<file path="src/rtl/stack_sequencer_pkg.sv">
// Shared definitions for the stack sequencer.
// Holds the default geometry (DATA_W/DEPTH), the access opcode encoding and
// the FSM state enum used by the top level.
// Optional feature macro: STACK_SEQ_PEEK_EN (enables the peek operation).
package stack_sequencer_pkg;

  localparam int DATA_W_DEF = 8;
  localparam int DEPTH_DEF  = 16;

  typedef enum logic [1:0] {
    OP_PUSH = 2'b00,
    OP_POP  = 2'b01,
    OP_PEEK = 2'b10,
    OP_RSVD = 2'b11
  } op_e;

  typedef enum logic [2:0] {
    IDLE = 3'd0,
    WR   = 3'd1,
    RD   = 3'd2,
    RESP = 3'd3,
    ERR  = 3'd4
  } state_e;

endpackage

</file>
<file path="src/rtl/stack_sequencer_if.sv">
// Bundle of every non-clock/reset signal of the stack sequencer.
//   requester side : clear, req0/1, op0/1, wdata0/1 -> gnt0/1, done0/1,
//                    rvalid0/1, err0/1, rdata
//   memory side    : mem_en, mem_we, mem_addr, mem_wdata -> mem_rdata
//   status         : count, full, empty, ovf, udf
// slave  = the sequencer, master = requesters + RAM (e.g. a testbench).
interface stack_sequencer_if
  import stack_sequencer_pkg::*;
#(
  parameter int DATA_W = DATA_W_DEF,
  parameter int DEPTH  = DEPTH_DEF
);
  localparam int PTR_W = $clog2(DEPTH);

  logic              clear;
  logic              req0, req1;
  logic [1:0]        op0, op1;
  logic [DATA_W-1:0] wdata0, wdata1;
  logic              gnt0, gnt1, done0, done1, rvalid0, rvalid1, err0, err1;
  logic [DATA_W-1:0] rdata;
  logic              mem_en, mem_we;
  logic [PTR_W-1:0]  mem_addr;
  logic [DATA_W-1:0] mem_wdata, mem_rdata;
  logic [PTR_W:0]    count;
  logic              full, empty, ovf, udf;

  modport slave (
    input  clear, req0, req1, op0, op1, wdata0, wdata1, mem_rdata,
    output gnt0, gnt1, done0, done1, rvalid0, rvalid1, err0, err1, rdata,
           mem_en, mem_we, mem_addr, mem_wdata, count, full, empty, ovf, udf
  );

  modport master (
    output clear, req0, req1, op0, op1, wdata0, wdata1, mem_rdata,
    input  gnt0, gnt1, done0, done1, rvalid0, rvalid1, err0, err1, rdata,
           mem_en, mem_we, mem_addr, mem_wdata, count, full, empty, ovf, udf
  );

endinterface

</file>
<file path="src/rtl/stack_rr_arb.sv">
// Two-way round-robin arbiter.
//   req0/req1 : requests
//   last      : 1 when requester 1 was granted most recently
//   gnt0/gnt1 : one-hot (or zero) grant
module stack_rr_arb (
  input  logic req0,
  input  logic req1,
  input  logic last,
  output logic gnt0,
  output logic gnt1
);
  // On a tie the requester that was not served last wins.
  assign gnt0 = req0 & (~req1 | last);
  assign gnt1 = req1 & (~req0 | ~last);
endmodule

</file>
<file path="src/rtl/stack_sequencer.sv">
// Stack sequencer: two requesters share one LIFO stored in an external
// single-port RAM (1-cycle read latency).
//   clk  : rising-edge clock
//   rst  : asynchronous active-low reset
//   bus  : stack_sequencer_if.slave (requests, responses, RAM port, status)
// Optional feature macro: STACK_SEQ_PEEK_EN -- when undefined, op 10 (peek)
// is handled like the reserved opcode.
module stack_sequencer
  import stack_sequencer_pkg::*;
#(
  parameter int DATA_W = DATA_W_DEF,
  parameter int DEPTH  = DEPTH_DEF
) (
  input  logic             clk,
  input  logic             rst,
  stack_sequencer_if.slave bus
);
  localparam int             PTR_W    = $clog2(DEPTH);
  localparam logic [PTR_W:0] ONE      = (PTR_W+1)'(1);
  localparam logic [PTR_W:0] FULL_CNT = (PTR_W+1)'(DEPTH);

  state_e            state, state_nx;
  logic [PTR_W:0]    sp, sp_m1;
  logic              last, owner, is_pop, ovf_q, udf_q;
  logic [DATA_W-1:0] wdata_q;
  logic              arb_g0, arb_g1, grant, gsel, full, empty;
  op_e               gop;
  logic [DATA_W-1:0] gwdata;
  logic              go_wr, go_rd, rd_pop, set_ovf, set_udf;

  stack_rr_arb u_arb (
    .req0 (bus.req0),
    .req1 (bus.req1),
    .last (last),
    .gnt0 (arb_g0),
    .gnt1 (arb_g1)
  );

  // Grants exist only in IDLE, and a pending flush suppresses them.
  assign grant  = (state == IDLE) && !bus.clear && (arb_g0 || arb_g1);
  assign gsel   = arb_g1;
  assign gop    = op_e'(gsel ? bus.op1 : bus.op0);
  assign gwdata = gsel ? bus.wdata1 : bus.wdata0;
  assign sp_m1  = sp - ONE;
  assign full   = (sp == FULL_CNT);
  assign empty  = (sp == '0);

  assign bus.count = sp;
  assign bus.full  = full;
  assign bus.empty = empty;
  assign bus.ovf   = ovf_q;
  assign bus.udf   = udf_q;

  // Classify the granted operation; anything not accepted ends in ERR.
  always_comb begin
    go_wr   = 1'b0;
    go_rd   = 1'b0;
    rd_pop  = 1'b0;
    set_ovf = 1'b0;
    set_udf = 1'b0;
    case (gop)
      OP_PUSH: if (full) set_ovf = 1'b1; else go_wr = 1'b1;
      OP_POP:  if (empty) set_udf = 1'b1; else begin go_rd = 1'b1; rd_pop = 1'b1; end
`ifdef STACK_SEQ_PEEK_EN
      OP_PEEK: if (empty) set_udf = 1'b1; else go_rd = 1'b1;
`endif
      default: ;
    endcase
  end

  always_ff @(posedge clk or negedge rst) begin
    if (!rst) state <= IDLE;
    else      state <= state_nx;
  end

  always_comb begin
    state_nx      = state;
    bus.gnt0      = 1'b0;
    bus.gnt1      = 1'b0;
    bus.done0     = 1'b0;
    bus.done1     = 1'b0;
    bus.rvalid0   = 1'b0;
    bus.rvalid1   = 1'b0;
    bus.err0      = 1'b0;
    bus.err1      = 1'b0;
    bus.rdata     = '0;
    bus.mem_en    = 1'b0;
    bus.mem_we    = 1'b0;
    bus.mem_addr  = '0;
    bus.mem_wdata = '0;
    case (state)
      IDLE: if (grant) begin
        bus.gnt0 = arb_g0;
        bus.gnt1 = arb_g1;
        state_nx = go_wr ? WR : (go_rd ? RD : ERR);
      end
      WR: begin
        bus.mem_en    = 1'b1;
        bus.mem_we    = 1'b1;
        bus.mem_addr  = sp[PTR_W-1:0];
        bus.mem_wdata = wdata_q;
        bus.done0     = !owner;
        bus.done1     = owner;
        state_nx      = IDLE;
      end
      RD: begin
        bus.mem_en   = 1'b1;
        bus.mem_addr = sp_m1[PTR_W-1:0];
        state_nx     = RESP;
      end
      RESP: begin
        bus.rdata   = bus.mem_rdata;
        bus.rvalid0 = !owner;
        bus.rvalid1 = owner;
        state_nx    = IDLE;
      end
      ERR: begin
        bus.err0 = !owner;
        bus.err1 = owner;
        state_nx = IDLE;
      end
      default: state_nx = IDLE;
    endcase
  end

  // last resets to 1 so requester 0 wins the first tie.
  always_ff @(posedge clk or negedge rst) begin
    if (!rst) begin
      sp      <= '0;
      last    <= 1'b1;
      owner   <= 1'b0;
      is_pop  <= 1'b0;
      ovf_q   <= 1'b0;
      udf_q   <= 1'b0;
      wdata_q <= '0;
    end else begin
      if (state == IDLE && bus.clear) begin
        sp    <= '0;
        ovf_q <= 1'b0;
        udf_q <= 1'b0;
      end else if (grant) begin
        last   <= gsel;
        owner  <= gsel;
        is_pop <= rd_pop;
        if (go_wr)   wdata_q <= gwdata;
        if (set_ovf) ovf_q   <= 1'b1;
        if (set_udf) udf_q   <= 1'b1;
      end
      if (state == WR)           sp <= sp + ONE;
      if (state == RD && is_pop) sp <= sp_m1;
    end
  end

endmodule

</file>
<file path="src/flat_wrapper.sv">
// flat-port wrapper written by rule: the top's interface ports become plain ports
module stack_sequencer_flat import stack_sequencer_pkg::*;
#(
  parameter int DATA_W = DATA_W_DEF,
  parameter int DEPTH  = DEPTH_DEF
)
  (clk, rst, bus_clear, bus_req0, bus_req1, bus_op0, bus_op1, bus_wdata0, bus_wdata1, bus_mem_rdata, bus_gnt0, bus_gnt1, bus_done0, bus_done1, bus_rvalid0, bus_rvalid1, bus_err0, bus_err1, bus_rdata, bus_mem_en, bus_mem_we, bus_mem_addr, bus_mem_wdata, bus_count, bus_full, bus_empty, bus_ovf, bus_udf);
  stack_sequencer_if #(.DATA_W(DATA_W), .DEPTH(DEPTH)) bus_i ();
  input  logic clk;
  input  logic rst;
  input wire logic [$bits(bus_i.clear)-1:0] bus_clear;
  input wire logic [$bits(bus_i.req0)-1:0] bus_req0;
  input wire logic [$bits(bus_i.req1)-1:0] bus_req1;
  input wire logic [$bits(bus_i.op0)-1:0] bus_op0;
  input wire logic [$bits(bus_i.op1)-1:0] bus_op1;
  input wire logic [$bits(bus_i.wdata0)-1:0] bus_wdata0;
  input wire logic [$bits(bus_i.wdata1)-1:0] bus_wdata1;
  input wire logic [$bits(bus_i.mem_rdata)-1:0] bus_mem_rdata;
  output wire logic [$bits(bus_i.gnt0)-1:0] bus_gnt0;
  output wire logic [$bits(bus_i.gnt1)-1:0] bus_gnt1;
  output wire logic [$bits(bus_i.done0)-1:0] bus_done0;
  output wire logic [$bits(bus_i.done1)-1:0] bus_done1;
  output wire logic [$bits(bus_i.rvalid0)-1:0] bus_rvalid0;
  output wire logic [$bits(bus_i.rvalid1)-1:0] bus_rvalid1;
  output wire logic [$bits(bus_i.err0)-1:0] bus_err0;
  output wire logic [$bits(bus_i.err1)-1:0] bus_err1;
  output wire logic [$bits(bus_i.rdata)-1:0] bus_rdata;
  output wire logic [$bits(bus_i.mem_en)-1:0] bus_mem_en;
  output wire logic [$bits(bus_i.mem_we)-1:0] bus_mem_we;
  output wire logic [$bits(bus_i.mem_addr)-1:0] bus_mem_addr;
  output wire logic [$bits(bus_i.mem_wdata)-1:0] bus_mem_wdata;
  output wire logic [$bits(bus_i.count)-1:0] bus_count;
  output wire logic [$bits(bus_i.full)-1:0] bus_full;
  output wire logic [$bits(bus_i.empty)-1:0] bus_empty;
  output wire logic [$bits(bus_i.ovf)-1:0] bus_ovf;
  output wire logic [$bits(bus_i.udf)-1:0] bus_udf;
  assign bus_i.clear = bus_clear;
  assign bus_i.req0 = bus_req0;
  assign bus_i.req1 = bus_req1;
  assign bus_i.op0 = bus_op0;
  assign bus_i.op1 = bus_op1;
  assign bus_i.wdata0 = bus_wdata0;
  assign bus_i.wdata1 = bus_wdata1;
  assign bus_i.mem_rdata = bus_mem_rdata;
  assign bus_gnt0 = bus_i.gnt0;
  assign bus_gnt1 = bus_i.gnt1;
  assign bus_done0 = bus_i.done0;
  assign bus_done1 = bus_i.done1;
  assign bus_rvalid0 = bus_i.rvalid0;
  assign bus_rvalid1 = bus_i.rvalid1;
  assign bus_err0 = bus_i.err0;
  assign bus_err1 = bus_i.err1;
  assign bus_rdata = bus_i.rdata;
  assign bus_mem_en = bus_i.mem_en;
  assign bus_mem_we = bus_i.mem_we;
  assign bus_mem_addr = bus_i.mem_addr;
  assign bus_mem_wdata = bus_i.mem_wdata;
  assign bus_count = bus_i.count;
  assign bus_full = bus_i.full;
  assign bus_empty = bus_i.empty;
  assign bus_ovf = bus_i.ovf;
  assign bus_udf = bus_i.udf;
  stack_sequencer #(.DATA_W(DATA_W), .DEPTH(DEPTH)) u_core (.clk(clk), .rst(rst), .bus(bus_i));
endmodule
</file>
<file path="config.mk">
export PLATFORM = asap7
export DESIGN_NAME = stack_sequencer_flat
export DESIGN_NICKNAME = d
export VERILOG_FILES = /design/src/rtl/stack_sequencer_pkg.sv /design/src/rtl/stack_sequencer_if.sv /design/src/rtl/stack_rr_arb.sv /design/src/rtl/stack_sequencer.sv /design/src/flat_wrapper.sv
export SDC_FILE = /design/constraint.sdc
export NUM_CORES = 1
export LEC_CHECK = 0
export BUFFER_PORTS_ARGS = -buffer_cell BUFx2_ASAP7_75t_R
export CORE_MARGIN = 0.75
export CORE_UTILIZATION = 30
export CORNER = TC
export DETAILED_ROUTE_END_ITERATION = 12
export PLACE_DENSITY = 0.61
export REMOVE_ABC_BUFFERS = 1
export SLEW_MARGIN = 25
export SYNTH_ARGS = -nofsm -noshare
export SYNTH_HDL_FRONTEND = slang
export SYNTH_SLANG_ARGS = --single-unit
</file>
<file path="constraint.sdc">
# times in ps, capacitances in fF
create_clock -name clk -period 520 [get_ports clk]
set_input_delay 52 -clock clk [delete_from_list [all_inputs] [get_ports clk]]
set_output_delay 52 -clock clk [all_outputs]
set_load 10 [all_outputs]
</file>
==> impl_table.tex, run 1 <==
\begin{tabular}{lr}
\hline
Metric & Value \\
\hline
\multicolumn{2}{l}{\textbf{Run status}} \\
\quad Run status & complete, no violations \\
\multicolumn{2}{l}{\textbf{Route}} \\
\quad Wl on M2 & 209 um \\
\quad Detailed-route via count & around 2,000 \\
\quad Number of DRC violations after detailed routing & 0 \\
\quad Number of iterations in the first detailed-routing pass & 2 \\
\quad First DRT Iteration DRCs & 31 \\
\quad Antenna viol nets, final & 0 \\
\quad Total length of routed wires & 532 um \\
\quad Routed length on M3 & 245 um \\
\quad Detail-routed net length per standard cell & 1.57 um \\
\quad Average via count per standard cell & about 6.0 \\
\quad M4 wire length & roughly 38 um \\
\multicolumn{2}{l}{\textbf{Critical path}} \\
\quad CP Capture Type & output port \\
\quad Sum of buffers and inverters on the critical path & 3 \\
\quad Critical setup path kind & reg2out \\
\quad Data arrival time at the worst-slack endpoint & between 300 and 400 ps \\
\quad Crit path top cell by count & INVx2\_ASAP7\_75t\_R \\
\quad Largest fanout on the critical path & 17 \\
\quad Minimum setup slack among reg-to-reg paths & 211 ps \\
\quad Largest incremental delay on the critical path & 98 ps \\
\quad Cell family with most CP delay & buffers and inverters \\
\quad Crit path max-delay cell type & DFFASRHQNx1\_ASAP7\_75t\_R \\
\quad Sequence of cells on the critical path & INVx2 -> OR3x1 -> INVx2 -> AO21x1 -> AO22x1 -> BUFx2 \\
\quad Kind of launch point of the worst setup path & register \\
\quad Required time of the critical path & 468 ps \\
\multicolumn{2}{l}{\textbf{Synth}} \\
\quad Sequential fraction of the synthesis area & 0.333 \\
\quad Top-count cell post-synth & AND2x2\_ASAP7\_75t\_R \\
\quad Synthesized area divided by synthesized cell count & approximately 0.12 um\^{}2 \\
\quad Cell accounting for the most synthesized area & DFFASRHQNx1\_ASAP7\_75t\_R \\
\quad Seq cells post-synth & 21 \\
\quad Synthesized netlist cell count & 193 \\
\quad Synth Warn \# & 1 \\
\quad Number of different library cells in the post-synthesis netlist & 32 \\
\quad Commonest cells post-synth & 44 x AND2x2\_ASAP7\_75t\_R, 22 x INVx1\_ASAP7\_75t\_R, 21 x DFFASRHQNx1\_ASAP7\_75t\_R \\
\quad Cells taking the most area after synthesis & DFFASRHQNx1\_ASAP7\_75t\_R 33\%, AND2x2\_ASAP7\_75t\_R 16\%, OA21x2\_ASAP7\_75t\_R 5.5\% \\
\quad Proportion of netlist area held by the largest area contributor & 0.333 \\
\quad Share of async-settable or async-resettable flops after synthesis & 1.00 \\
\quad Post-synth design cell area & approximately 24 um\^{}2 \\
\quad Flip-flop cell with the highest count after synthesis & DFFASRHQNx1\_ASAP7\_75t\_R \\
\multicolumn{2}{l}{\textbf{Placement}} \\
\quad Global placer's final weighted congestion & 0.567 \\
\quad Area of placed instances & slightly above 30 um\^{}2 \\
\quad Total of buffers placed on input and output ports & 71 \\
\quad Post-DP HPWL & 426 um \\
\multicolumn{2}{l}{\textbf{Layout}} \\
\quad Share of the core filled with cells & 0.401 \\
\quad Growth of design area from synthesis to finish & 29.1\% \\
\quad Ratio of cells with drive above 1 in the final layout & 0.545 \\
\quad Post-layout net count & between 300 and 400 \\
\quad Antenna diodes & 0 \\
\quad Final instance area & 30.9 um\^{}2 \\
\multicolumn{2}{l}{\textbf{Floorplan}} \\
\quad Core ar. & 77.0 um\^{}2 \\
\quad Top-level I/O count & 72 \\
\quad Placement row count & 32 \\
\quad Effective utilization at floorplan & 0.311 \\
\quad Area enclosed by the die boundary & between 100 and 150 um\^{}2 \\
\quad Die width & 10.4 um \\
\quad Overall die height & about 10 um \\
\multicolumn{2}{l}{\textbf{Global routing}} \\
\quad First-pass GRT wire length & 870 um \\
\quad Overall track demand over capacity in global routing & 0.0603 \\
\quad Vias in the first global route & 1,999 \\
\quad Final global-route overflow total & 0 \\
\quad Pin count of the biggest net entering global routing & 22 \\
\multicolumn{2}{l}{\textbf{Clock tree}} \\
\quad Hold buffers post-CTS & 0 \\
\quad Later-pin clock latency in the skew report & between 40 and 50 ps \\
\quad Post-CTS Setup Bufs & 0 \\
\quad Quantity of gates resized following cts & 0 \\
\quad Number of H-tree levels & 1 \\
\quad Clock Tree Buf Depth & 2 \\
\quad Register clock-pin slew on the reported worst setup and hold paths & between 30 and 40 ps \\
\quad Number of CTS-inserted buffers & 3 \\
\quad Number of sinks handled by clock tree synthesis & 21 \\
\quad CTS tree & built \\
\quad Root buffer cell & BUFx2\_ASAP7\_75t\_R \\
\multicolumn{2}{l}{\textbf{Hold path}} \\
\quad Min-Delay Path Class & in2async \\
\multicolumn{2}{l}{\textbf{Timing}} \\
\quad Final setup fails & 0 \\
\quad Total negative slack for setup checks & 0 ps \\
\quad Worst slew margin relative to its limit & 0.675 \\
\quad Max-slew violation count & 0 \\
\quad Final hold violation count & 0 \\
\quad Peak Freq & about 2500 MHz \\
\quad RSZ-0062 raised after global routing & false \\
\quad Post-layout minimum cycle time & slightly above 400 ps \\
\quad Worst setup skew after layout & between 3 and 4 ps \\
\quad Final critical-path share of the clock period & 0.784 \\
\quad Worst-margin pin slew & 104 ps \\
\multicolumn{2}{l}{\textbf{Flow run}} \\
\quad Max-capacitance violation count & 0 \\
\multicolumn{2}{l}{\textbf{Power}} \\
\quad Leakage dissipation & between 20 and 25 nW \\
\quad Worst ir drop on vdd & 2.27 mV \\
\quad Total power divided by cell area & 13,200 mW/mm\^{}2 \\
\hline
\end{tabular}
[area by class of cell]
| cell class | count | area, um^2 |
|---|---|---|
| multi-input cells | 133 | 13.5 |
| clock buffers | 4 | 0.292 |
| tie cells | 21 | 0.919 |
| repair buffers | 71 | 5.18 |
| flip-flops and latches | 21 | 7.96 |
| well taps | 64 | 1.87 |
| fillers | 434 | 46.1 |
| inverters | 25 | 1.14 |
[path summary, 6_finish.rpt]
kind,start,endpoint,depth (start not counted)
worst min register to register,u_core.bus.udf,u_core.bus.udf,1
max in group asynchronous,rst,u_core.last,1
worst max register to register,u_core.last,u_core.wdata_q[2],4
worst min-delay path,rst,u_core.bus.count[3],1
worst max-delay path,u_core.state[1],bus_mem_addr[1],6
min in group clk,bus_op0[1],u_core.state[2],3
[sequential cells by signal (all words and copies together) (netlist names)]
signal            flops
u_core.is_pop         1
u_core.bus.udf        1
u_core.state          3
u_core.last           1
u_core.bus.count      5
u_core.wdata_q        8
u_core.bus.ovf        1
u_core.owner          1
[worst register-to-register path: stages (launching register included)]
cell and delay, ps:
DFFASRHQNx1_ASAP7_75t_R 84, OAI21x1_ASAP7_75t_R 63, AO221x1_ASAP7_75t_R 84, NOR2x2_ASAP7_75t_R 40, OA21x2_ASAP7_75t_R 36
[metal layers]
metal / vias up / track usage / part of all wire
M2: 1054 / 0.132 / 0.39
M4: 54 / 0.0185 / 0.071
M1: 790 / - / -
M7: - / 0 / 0
M3: 127 / 0.118 / 0.46
M5: 0 / 0.0262 / 0.071
M6: 0 / 0 / 0
[logic make-up after synthesis]
kind of cell,Yosys count,share of synthesized area
compound gates,46,0.220
xor+xnor,1,0.00671
simple gates,86,0.338
flops,21,0.333
other cells,1,0.00183
buf+inv,38,0.100
[per-stage QoR]
| stage | setup slack [ps] | total power [mW] | hold WS, ps | std cells |
|---|---|---|---|---|
| detailed placement | 170 | 0.388 | 59.0 | 335 |
| global placement | 177 | 0.387 | 58.9 | 335 |
| CTS | 110 | 0.410 | 11.0 | 339 |
| global route | 96.0 | 0.423 | 10.9 | 339 |
| floorplan | 169 | 0.336 | 25.3 | 200 |
| finish | 112 | 0.407 | 10.6 | 339 |
[layout by cell type, fill, tap and decap left out, drive strengths merged]
master     Yosys  final
AOI22          1      1
OA211          6      6
AND3           7      7
OAI21          3      3
NOR3           1      1
NOR2           5      5
AND4           4      4
OR5            1      1
AO221          1      1
AOI221         1      1
TIEHI          1     21
OR4           10     10
DFFASRHQN     21     21
NAND2          2      2
OA21          13     13
AO22           2      2
AO211          1      1
XNOR2          1      1
AO21           9      9
AND2          44     44
INV           25     25
OR2            4      4
OAI22          1      1
OA22           1      1
OR3            7      7
BUF           13     75
NAND3          1      1
AOI21          7      7
[where the power goes]
group	total (mW)	internal (mW)	switching, mW
sequential	0.101	0.0745	0.0261
combinational	0.284	0.103	0.181
clock	0.0225	0.00788	0.0146
total	0.407	0.185	0.222
Power figures use the tool's default switching activity.
==> inputs of run 2 (changes only) <==
--- a/config.mk
+++ b/config.mk
@@ -5,6 +5,7 @@
 export SDC_FILE = /design/constraint.sdc
 export NUM_CORES = 1
 export LEC_CHECK = 0
+export ABC_AREA = 1
 export BUFFER_PORTS_ARGS = -buffer_cell BUFx2_ASAP7_75t_R
 export CORE_MARGIN = 0.75
 export CORE_UTILIZATION = 30
==> constraint.sdc (replaced) <==
# times in ps, capacitances in fF
create_clock -name clk -period 385 [get_ports clk]
set_input_delay 38.5 -clock clk [delete_from_list [all_inputs] [get_ports clk]]
set_output_delay 38.5 -clock clk [all_outputs]
set_load 10 [all_outputs]
==> run 2 against run 1 <==
  * Flip-flop and latch count stayed put
  * Setup slack lost 85 ps
  * Global-route usage decreased by 0.36 points
  * Final cell count up 2.4%
  * Synthesized cell count is 0.52% lower
  * Clock-buffer cell count unchanged
  * Register-to-register slack lost 150 ps
  * Sequential share of layout area down 1.7 points
  * First-iteration DRC count decreased by 26%
  * Power increased by 23%
  * Critical path type unchanged
  * Critical endpoint is now bus_mem_wdata[7]
  * Largest cell class unchanged
==> impl_table.tex, run 2 <==
\begin{tabular}{lr}
\hline
Metric & Value \\
\hline
\multicolumn{2}{l}{\textbf{Run status}} \\
\quad Run status & complete, no violations \\
\multicolumn{2}{l}{\textbf{Route}} \\
\quad Average via count per standard cell & $\sim$5.4 \\
\quad Total length of routed wires & between 500 and 600 um \\
\quad First DRT Iteration DRCs & 23 \\
\quad Number of DRC violations after detailed routing & 0 \\
\quad Detail-routed net length per standard cell & 1.46 um \\
\quad Number of iterations in the first detailed-routing pass & 3 \\
\quad Detailed-route via count & 1,862 \\
\quad Antenna viol nets, final & 0 \\
\multicolumn{2}{l}{\textbf{Global routing}} \\
\quad Global routing usage on M4 & 0.0199 \\
\quad M2 Usage GRT & 0.118 \\
\quad Vias in the first global route & approximately 1,900 \\
\quad Overall track demand over capacity in global routing & 0.0567 \\
\quad Pin count of the biggest net entering global routing & 22 \\
\quad GRT busiest layer & M2 \\
\quad GR M3 Demand/Resource & 0.112 \\
\quad First-pass GRT wire length & 829 um \\
\quad Final global-route overflow total & 0 \\
\multicolumn{2}{l}{\textbf{Hold path}} \\
\quad Min-Delay Path Class & in2async \\
\multicolumn{2}{l}{\textbf{Critical path}} \\
\quad Required time of the critical path & 347 ps \\
\quad Endpoint of the most critical setup path & bus\_mem\_wdata[7] \\
\quad Crit. Startpoint & u\_core.state[0] \\
\quad Data arrival time at the worst-slack endpoint & 320 ps \\
\quad Minimum setup slack among reg-to-reg paths & 66 ps \\
\quad CP Capture Type & output port \\
\quad Kind of launch point of the worst setup path & register \\
\quad Worst flop-to-flop path endpoint & u\_core.wdata\_q[0] \\
\quad Cell count of the worst reg-to-reg path & 6 \\
\quad Largest fanout on the critical path & 11 \\
\quad Start of the worst register-to-register path & u\_core.state[2] \\
\quad Critical setup path kind & reg2out \\
\multicolumn{2}{l}{\textbf{Floorplan}} \\
\quad Effective utilization at floorplan & 0.310 \\
\quad Top-level I/O count & 72 \\
\quad Placement row count & 33 \\
\quad Overall die height & 10.7 um \\
\quad Die width & about 11 um \\
\quad Area enclosed by the die boundary & 114 um\^{}2 \\
\quad Core ar. & 81.3 um\^{}2 \\
\multicolumn{2}{l}{\textbf{Synth}} \\
\quad Seq cells post-synth & 21 \\
\quad Cell accounting for the most synthesized area & DFFASRHQNx1\_ASAP7\_75t\_R \\
\quad Cells taking the most area after synthesis & DFFASRHQNx1\_ASAP7\_75t\_R 32\%, AND2x2\_ASAP7\_75t\_R 7.6\%, NAND2x2\_ASAP7\_75t\_R 6.9\% \\
\quad Share of async-settable or async-resettable flops after synthesis & 1.00 \\
\quad Commonest cells post-synth & 22 x AND2x2\_ASAP7\_75t\_R, 22 x INVx1\_ASAP7\_75t\_R, 21 x DFFASRHQNx1\_ASAP7\_75t\_R \\
\quad Post-synth design cell area & approximately 25 um\^{}2 \\
\quad Number of different library cells in the post-synthesis netlist & 28 \\
\quad Flip-flop cell with the highest count after synthesis & DFFASRHQNx1\_ASAP7\_75t\_R \\
\quad Sequential fraction of the synthesis area & 0.316 \\
\quad Synthesized area divided by synthesized cell count & 0.131 um\^{}2 \\
\quad Synth Warn \# & 1 \\
\quad Synthesized netlist cell count & around 190 \\
\quad Proportion of netlist area held by the largest area contributor & 0.316 \\
\multicolumn{2}{l}{\textbf{Layout}} \\
\quad Non-filler cells in the finished layout & roughly 350 \\
\quad Leading cell type in the layout, fill and taps excluded & BUFx2\_ASAP7\_75t\_R \\
\quad Most frequent cells in the layout & 75 x BUFx2\_ASAP7\_75t\_R, 22 x INVx1\_ASAP7\_75t\_R, 22 x AND2x2\_ASAP7\_75t\_R \\
\quad Post-layout net count & 315 \\
\quad Number of flip-flops in the largest register & 8 \\
\quad Growth of design area from synthesis to finish & 30.9\% \\
\quad Antenna diodes & 0 \\
\quad Ratio of cells with drive above 1 in the final layout & 0.473 \\
\quad Largest register by flop count & u\_core.wdata\_q \\
\multicolumn{2}{l}{\textbf{Placement}} \\
\quad Post-DP HPWL & between 400 and 500 um \\
\quad Total of buffers placed on input and output ports & slightly above 70 \\
\quad Instance count after placement with tap cells included & 342 \\
\quad Global placer's final weighted congestion & between 0.5 and 0.6 \\
\multicolumn{2}{l}{\textbf{Clock tree}} \\
\quad CTS tree & built \\
\quad Later-pin clock latency in the skew report & just under 50 ps \\
\quad Register clock-pin slew on the reported worst setup and hold paths & 38 ps \\
\quad Root buffer cell & BUFx2\_ASAP7\_75t\_R \\
\quad Number of H-tree levels & 1 \\
\quad Clock Tree Buf Depth & 2 \\
\quad Post-CTS Setup Bufs & 0 \\
\quad Number of sinks handled by clock tree synthesis & 21 \\
\quad Number of CTS-inserted buffers & 3 \\
\multicolumn{2}{l}{\textbf{Timing}} \\
\quad Final critical-path share of the clock period & 0.931 \\
\quad Worst-margin pin slew & 97.0 ps \\
\quad RSZ-0062 raised after global routing & false \\
\quad Total negative slack for setup checks & 0 ps \\
\quad Peak Freq & 2790 MHz \\
\quad Final setup fails & 0 \\
\quad Worst slew margin relative to its limit & 0.697 \\
\quad Post-layout minimum cycle time & 358 ps \\
\quad Max-slew violation count & 0 \\
\quad Worst setup skew after layout & 4.43 ps \\
\quad Final hold violation count & 0 \\
\multicolumn{2}{l}{\textbf{Power}} \\
\quad Leakage dissipation & 25.3 nW \\
\quad Worst ir drop on vdd & 2.97 mV \\
\quad Total power divided by cell area & 15,200 mW/mm\^{}2 \\
\multicolumn{2}{l}{\textbf{Flow run}} \\
\quad Max-capacitance violation count & 0 \\
\hline
\end{tabular}
-- run 2: worst min path at each step --
stage,from,end,slack (ps),depth (start not counted)
after CTS,rst,u_core.bus.count[2],11,2
after floorplan,rst,u_core.last,12,0
after global placement,rst,u_core.bus.count[2],55,1
final,rst,u_core.bus.count[2],12,2
after detailed placement,rst,u_core.bus.count[2],56,1
after global routing,rst,u_core.bus.count[1],13,2
-- run 2: where the power goes --
| part | internal (mW) | switching (mW) | leakage [nW] | total [mW] |
|---|---|---|---|---|
| Sequential | 0.0906 | 0.0240 | 3.29 | 0.115 |
| Combinational | 0.107 | 0.241 | 21.5 | 0.348 |
| Clock | 0.0189 | 0.0204 | 0.512 | 0.0393 |
-- run 2: worst max-delay path, stage by stage, from the launching register on --
cell,delay [ps]
DFFASRHQNx1_ASAP7_75t_R,83
INVx2_ASAP7_75t_R,31
AND3x1_ASAP7_75t_R,56
BUFx3_ASAP7_75t_R,39
AND2x2_ASAP7_75t_R,24
BUFx2_ASAP7_75t_R,36
-- run 2: kinds of logic (layout without fill, tap and decap cells) --
kind of cell              after synthesis  count (layout)  synth area share
buffers and inverters                  38             107            0.0874
DFF                                    21              21             0.316
AOI/OAI and AO/OA                      40              40             0.174
xor gates and xnor gates                5               5            0.0318
other                                   1              21           0.00174
and+or+nand+nor                        87              87             0.389
-- run 2: through the flow --
stage	setup WS (ps)	power, mW	instance area [um^2]	util	hold WS (ps)
after floorplan	33.7	0.409	25.3	-	11.8
after global placement	72.8	0.466	32.5	0.399	55.3
after detailed placement	70.7	0.468	32.5	0.399	55.5
after CTS	23.7	0.507	33.0	0.406	11.4
after global routing	12.6	0.522	33.0	0.406	13.5
final	26.7	0.502	33.0	0.406	11.6
-- run 2: metal layers --
| metal | routed length (um) | vias up |
|---|---|---|
| M1 | - | 779 |
| M2 | 196 | 951 |
| M3 | 231 | 95 |
| M4 | 45 | 37 |
| M5 | 33 | 0 |
| M6 | 0 | 0 |
| M7 | 0 | - |
-- run 2: what timing repair did --
item / 4_1_cts / 5_1_grt
endpoints found under the hold margin: 20 / 0
hold buffers: 1 / 0
resized for setup: 0 / 0
-- run 2: layout make-up --
| type | instances | area [um^2] |
|---|---|---|
| Tap cell | 66 | 1.92 |
| Clock buffer | 4 | 0.423 |
| Sequential cell | 21 | 7.96 |
| Timing Repair Buffer | 73 | 5.34 |
| Fill cell | 452 | 48.3 |
| Inverter | 30 | 1.43 |
| Tie cell | 21 | 0.919 |
| Multi-Input combinational cell | 132 | 15.0 |
==> inputs of run 3 (changes only) <==
--- a/config.mk
+++ b/config.mk
@@ -7,9 +7,9 @@
 export LEC_CHECK = 0
 export ABC_AREA = 1
 export BUFFER_PORTS_ARGS = -buffer_cell BUFx2_ASAP7_75t_R
-export CORE_MARGIN = 0.75
 export CORE_UTILIZATION = 30
 export CORNER = TC
+export CTS_CLUSTER_SIZE = 12
 export DETAILED_ROUTE_END_ITERATION = 12
 export PLACE_DENSITY = 0.61
 export REMOVE_ABC_BUFFERS = 1
==> run 3 against run 2 <==
  * Power rose by 0.21%
  * Critical path depth did not move
  * Sequential share of layout area did not move
==> impl_table.tex, run 3 (synthesized netlist as in run 2, its figures left out) <==
\begin{tabular}{lr}
\hline
Metric & Value \\
\hline
\multicolumn{2}{l}{\textbf{Power}} \\
\quad Total power divided by cell area & 15,200 mW/mm\^{}2 \\
\quad Final Total Pwr & 0.503 mW \\
\quad Leakage dissipation & around 25 nW \\
\quad Worst ir drop on vdd & a little over 3 mV \\
\multicolumn{2}{l}{\textbf{Floorplan}} \\
\quad Die width & 11.2 um \\
\quad Placement row count & 33 \\
\quad Top-level I/O count & between 70 and 80 \\
\quad Overall die height & 11.2 um \\
\quad Area enclosed by the die boundary & about 120 um\^{}2 \\
\quad Core ar. & 81.3 um\^{}2 \\
\quad Effective utilization at floorplan & 0.310 \\
\multicolumn{2}{l}{\textbf{Hold path}} \\
\quad Min-Delay Path Class & in2async \\
\multicolumn{2}{l}{\textbf{Layout}} \\
\quad Antenna diodes & 0 \\
\quad Number of flip-flops in the largest register & 8 \\
\quad Leading cell type in the layout, fill and taps excluded & BUFx2\_ASAP7\_75t\_R \\
\quad Growth of design area from synthesis to finish & 30.9\% \\
\quad Ratio of cells with drive above 1 in the final layout & 0.473 \\
\quad Number of fill cells in the layout & 450 \\
\quad Post-layout net count & approximately 320 \\
\quad Largest register by flop count & u\_core.wdata\_q \\
\quad Final instance area & 33.0 um\^{}2 \\
\quad Most frequent cells in the layout & 75 x BUFx2\_ASAP7\_75t\_R, 22 x INVx1\_ASAP7\_75t\_R, 22 x AND2x2\_ASAP7\_75t\_R \\
\multicolumn{2}{l}{\textbf{Placement}} \\
\quad Post-DP HPWL & 435 um \\
\quad Area of placed instances & roughly 32 um\^{}2 \\
\quad Global placer's final weighted congestion & 0.505 \\
\quad Total of buffers placed on input and output ports & 71 \\
\multicolumn{2}{l}{\textbf{Route}} \\
\quad Number of iterations in the first detailed-routing pass & 4 \\
\quad M4 wire length & 53 um \\
\quad Routed length on M3 & 235 um \\
\quad Wl on M2 & between 200 and 250 um \\
\quad Average via count per standard cell & about 5.6 \\
\quad First DRT Iteration DRCs & 37 \\
\quad Total length of routed wires & 530 um \\
\quad Antenna viol nets, final & 0 \\
\quad Detail-routed net length per standard cell & between 1.5 and 2 um \\
\quad Number of DRC violations after detailed routing & 0 \\
\quad Detailed-route via count & 1,948 \\
\multicolumn{2}{l}{\textbf{Critical path}} \\
\quad CP Capture Type & output port \\
\quad Cell count of the worst reg-to-reg path & 6 \\
\quad Kind of launch point of the worst setup path & register \\
\quad Data arrival time at the worst-slack endpoint & $\sim$320 ps \\
\quad Largest fanout on the critical path & 11 \\
\quad Worst flop-to-flop path endpoint & u\_core.is\_pop \\
\quad Start of the worst register-to-register path & u\_core.state[2] \\
\quad Required time of the critical path & 347 ps \\
\quad Critical setup path kind & reg2out \\
\quad Minimum setup slack among reg-to-reg paths & 66 ps \\
\multicolumn{2}{l}{\textbf{Timing}} \\
\quad Total negative slack for setup checks & 0 ps \\
\quad RSZ-0062 raised after global routing & false \\
\quad Final setup fails & 0 \\
\quad Post-layout minimum cycle time & approximately 360 ps \\
\quad Worst setup skew after layout & 4.44 ps \\
\quad Final critical-path share of the clock period & 0.936 \\
\quad Peak Freq & 2780 MHz \\
\quad Worst-margin pin slew & 93.7 ps \\
\quad Max-slew violation count & 0 \\
\quad Worst slew margin relative to its limit & 0.707 \\
\quad Final hold violation count & 0 \\
\multicolumn{2}{l}{\textbf{Clock tree}} \\
\quad Later-pin clock latency in the skew report & 48 ps \\
\quad Number of sinks handled by clock tree synthesis & 21 \\
\quad Root buffer cell & BUFx2\_ASAP7\_75t\_R \\
\quad Number of CTS-inserted buffers & 3 \\
\quad Register clock-pin slew on the reported worst setup and hold paths & between 30 and 40 ps \\
\quad Number of H-tree levels & 1 \\
\quad CTS tree & built \\
\quad Clock Tree Buf Depth & 2 \\
\multicolumn{2}{l}{\textbf{Global routing}} \\
\quad Vias in the first global route & 1,851 \\
\quad First-pass GRT wire length & 853 um \\
\quad Pin count of the biggest net entering global routing & 22 \\
\quad Final global-route overflow total & 0 \\
\quad Overall track demand over capacity in global routing & 0.0525 \\
\multicolumn{2}{l}{\textbf{Flow run}} \\
\quad Max-capacitance violation count & 0 \\
\multicolumn{2}{l}{\textbf{Run status}} \\
\quad Run status & complete, no violations \\
\hline
\end{tabular}
==> run 3: cell counts in the layout (fill, tap and decap cells not counted) <==
Identical to the previous run, type by type.
==> run 3: worst max path at each step <==
stage	slack, ps	cells after the start	startpoint	to
after floorplan	34	4	u_core.state[0]	bus_mem_addr[3]
after global placement	73	6	u_core.state[2]	u_core.wdata_q[5]
after detailed placement	70	6	u_core.state[2]	u_core.wdata_q[3]
after CTS	21	5	u_core.state[0]	bus_mem_wdata[0]
after global routing	12	5	u_core.state[0]	bus_mem_wdata[0]
final	25	5	u_core.state[0]	bus_mem_wdata[0]
==> run 3: what timing repair did <==
item | CTS | global route
hold endpoints to repair | 20 | 0
endpoints found under the setup margin | 0 | 0
gates resized for setup | 0 | 0
setup buffers | 0 | 0
hold buffers | 1 | 0
==> run 3: final cells by class <==
| type | instances | area [um^2] | area share |
|---|---|---|---|
| Clock buffer | 4 | 0.423 | 0.0128 |
| Inverter | 30 | 1.43 | 0.0433 |
| Sequential cell | 21 | 7.96 | 0.241 |
| Timing Repair Buffer | 73 | 5.34 | 0.162 |
| Tap cell | 66 | 1.92 | 0.0584 |
| Tie cell | 21 | 0.919 | 0.0279 |
| Multi-Input combinational cell | 132 | 15.0 | 0.454 |
==> run 3: routing by layer <==
metal / part of all wire / vias up / track usage
M7: 0 / - / 0
M1: - / 778 / -
M4: 0.10 / 35 / 0.0208
M6: 0 / 0 / 0
M2: 0.40 / 1040 / 0.116
M3: 0.44 / 95 / 0.0984
M5: 0.053 / 0 / 0.0212
==> run 3: through the flow <==
stage,hold WS (ps),instances,setup WS (ps),util
4_1_cts,12.3,347,20.6,0.406
2_1_floorplan,11.8,204,33.7,-
3_3_place_gp,56.7,342,73.1,0.399
5_1_grt,12.3,347,11.8,0.406
6_report,9.95,347,24.8,0.406
3_5_place_dp,57.0,342,70.4,0.399
==> run 3: power by group <==
group          total [mW]  switching, mW  internal [mW]
registers           0.115         0.0241         0.0906
clock network      0.0396         0.0206         0.0189
logic               0.348          0.242          0.107
==> run 3: critical path: stages (launching register included) <==
cell and delay (ps):
DFFASRHQNx1_ASAP7_75t_R 84, INVx2_ASAP7_75t_R 30, AND3x1_ASAP7_75t_R 56, BUFx3_ASAP7_75t_R 40, AND2x2_ASAP7_75t_R 25, BUFx2_ASAP7_75t_R 36
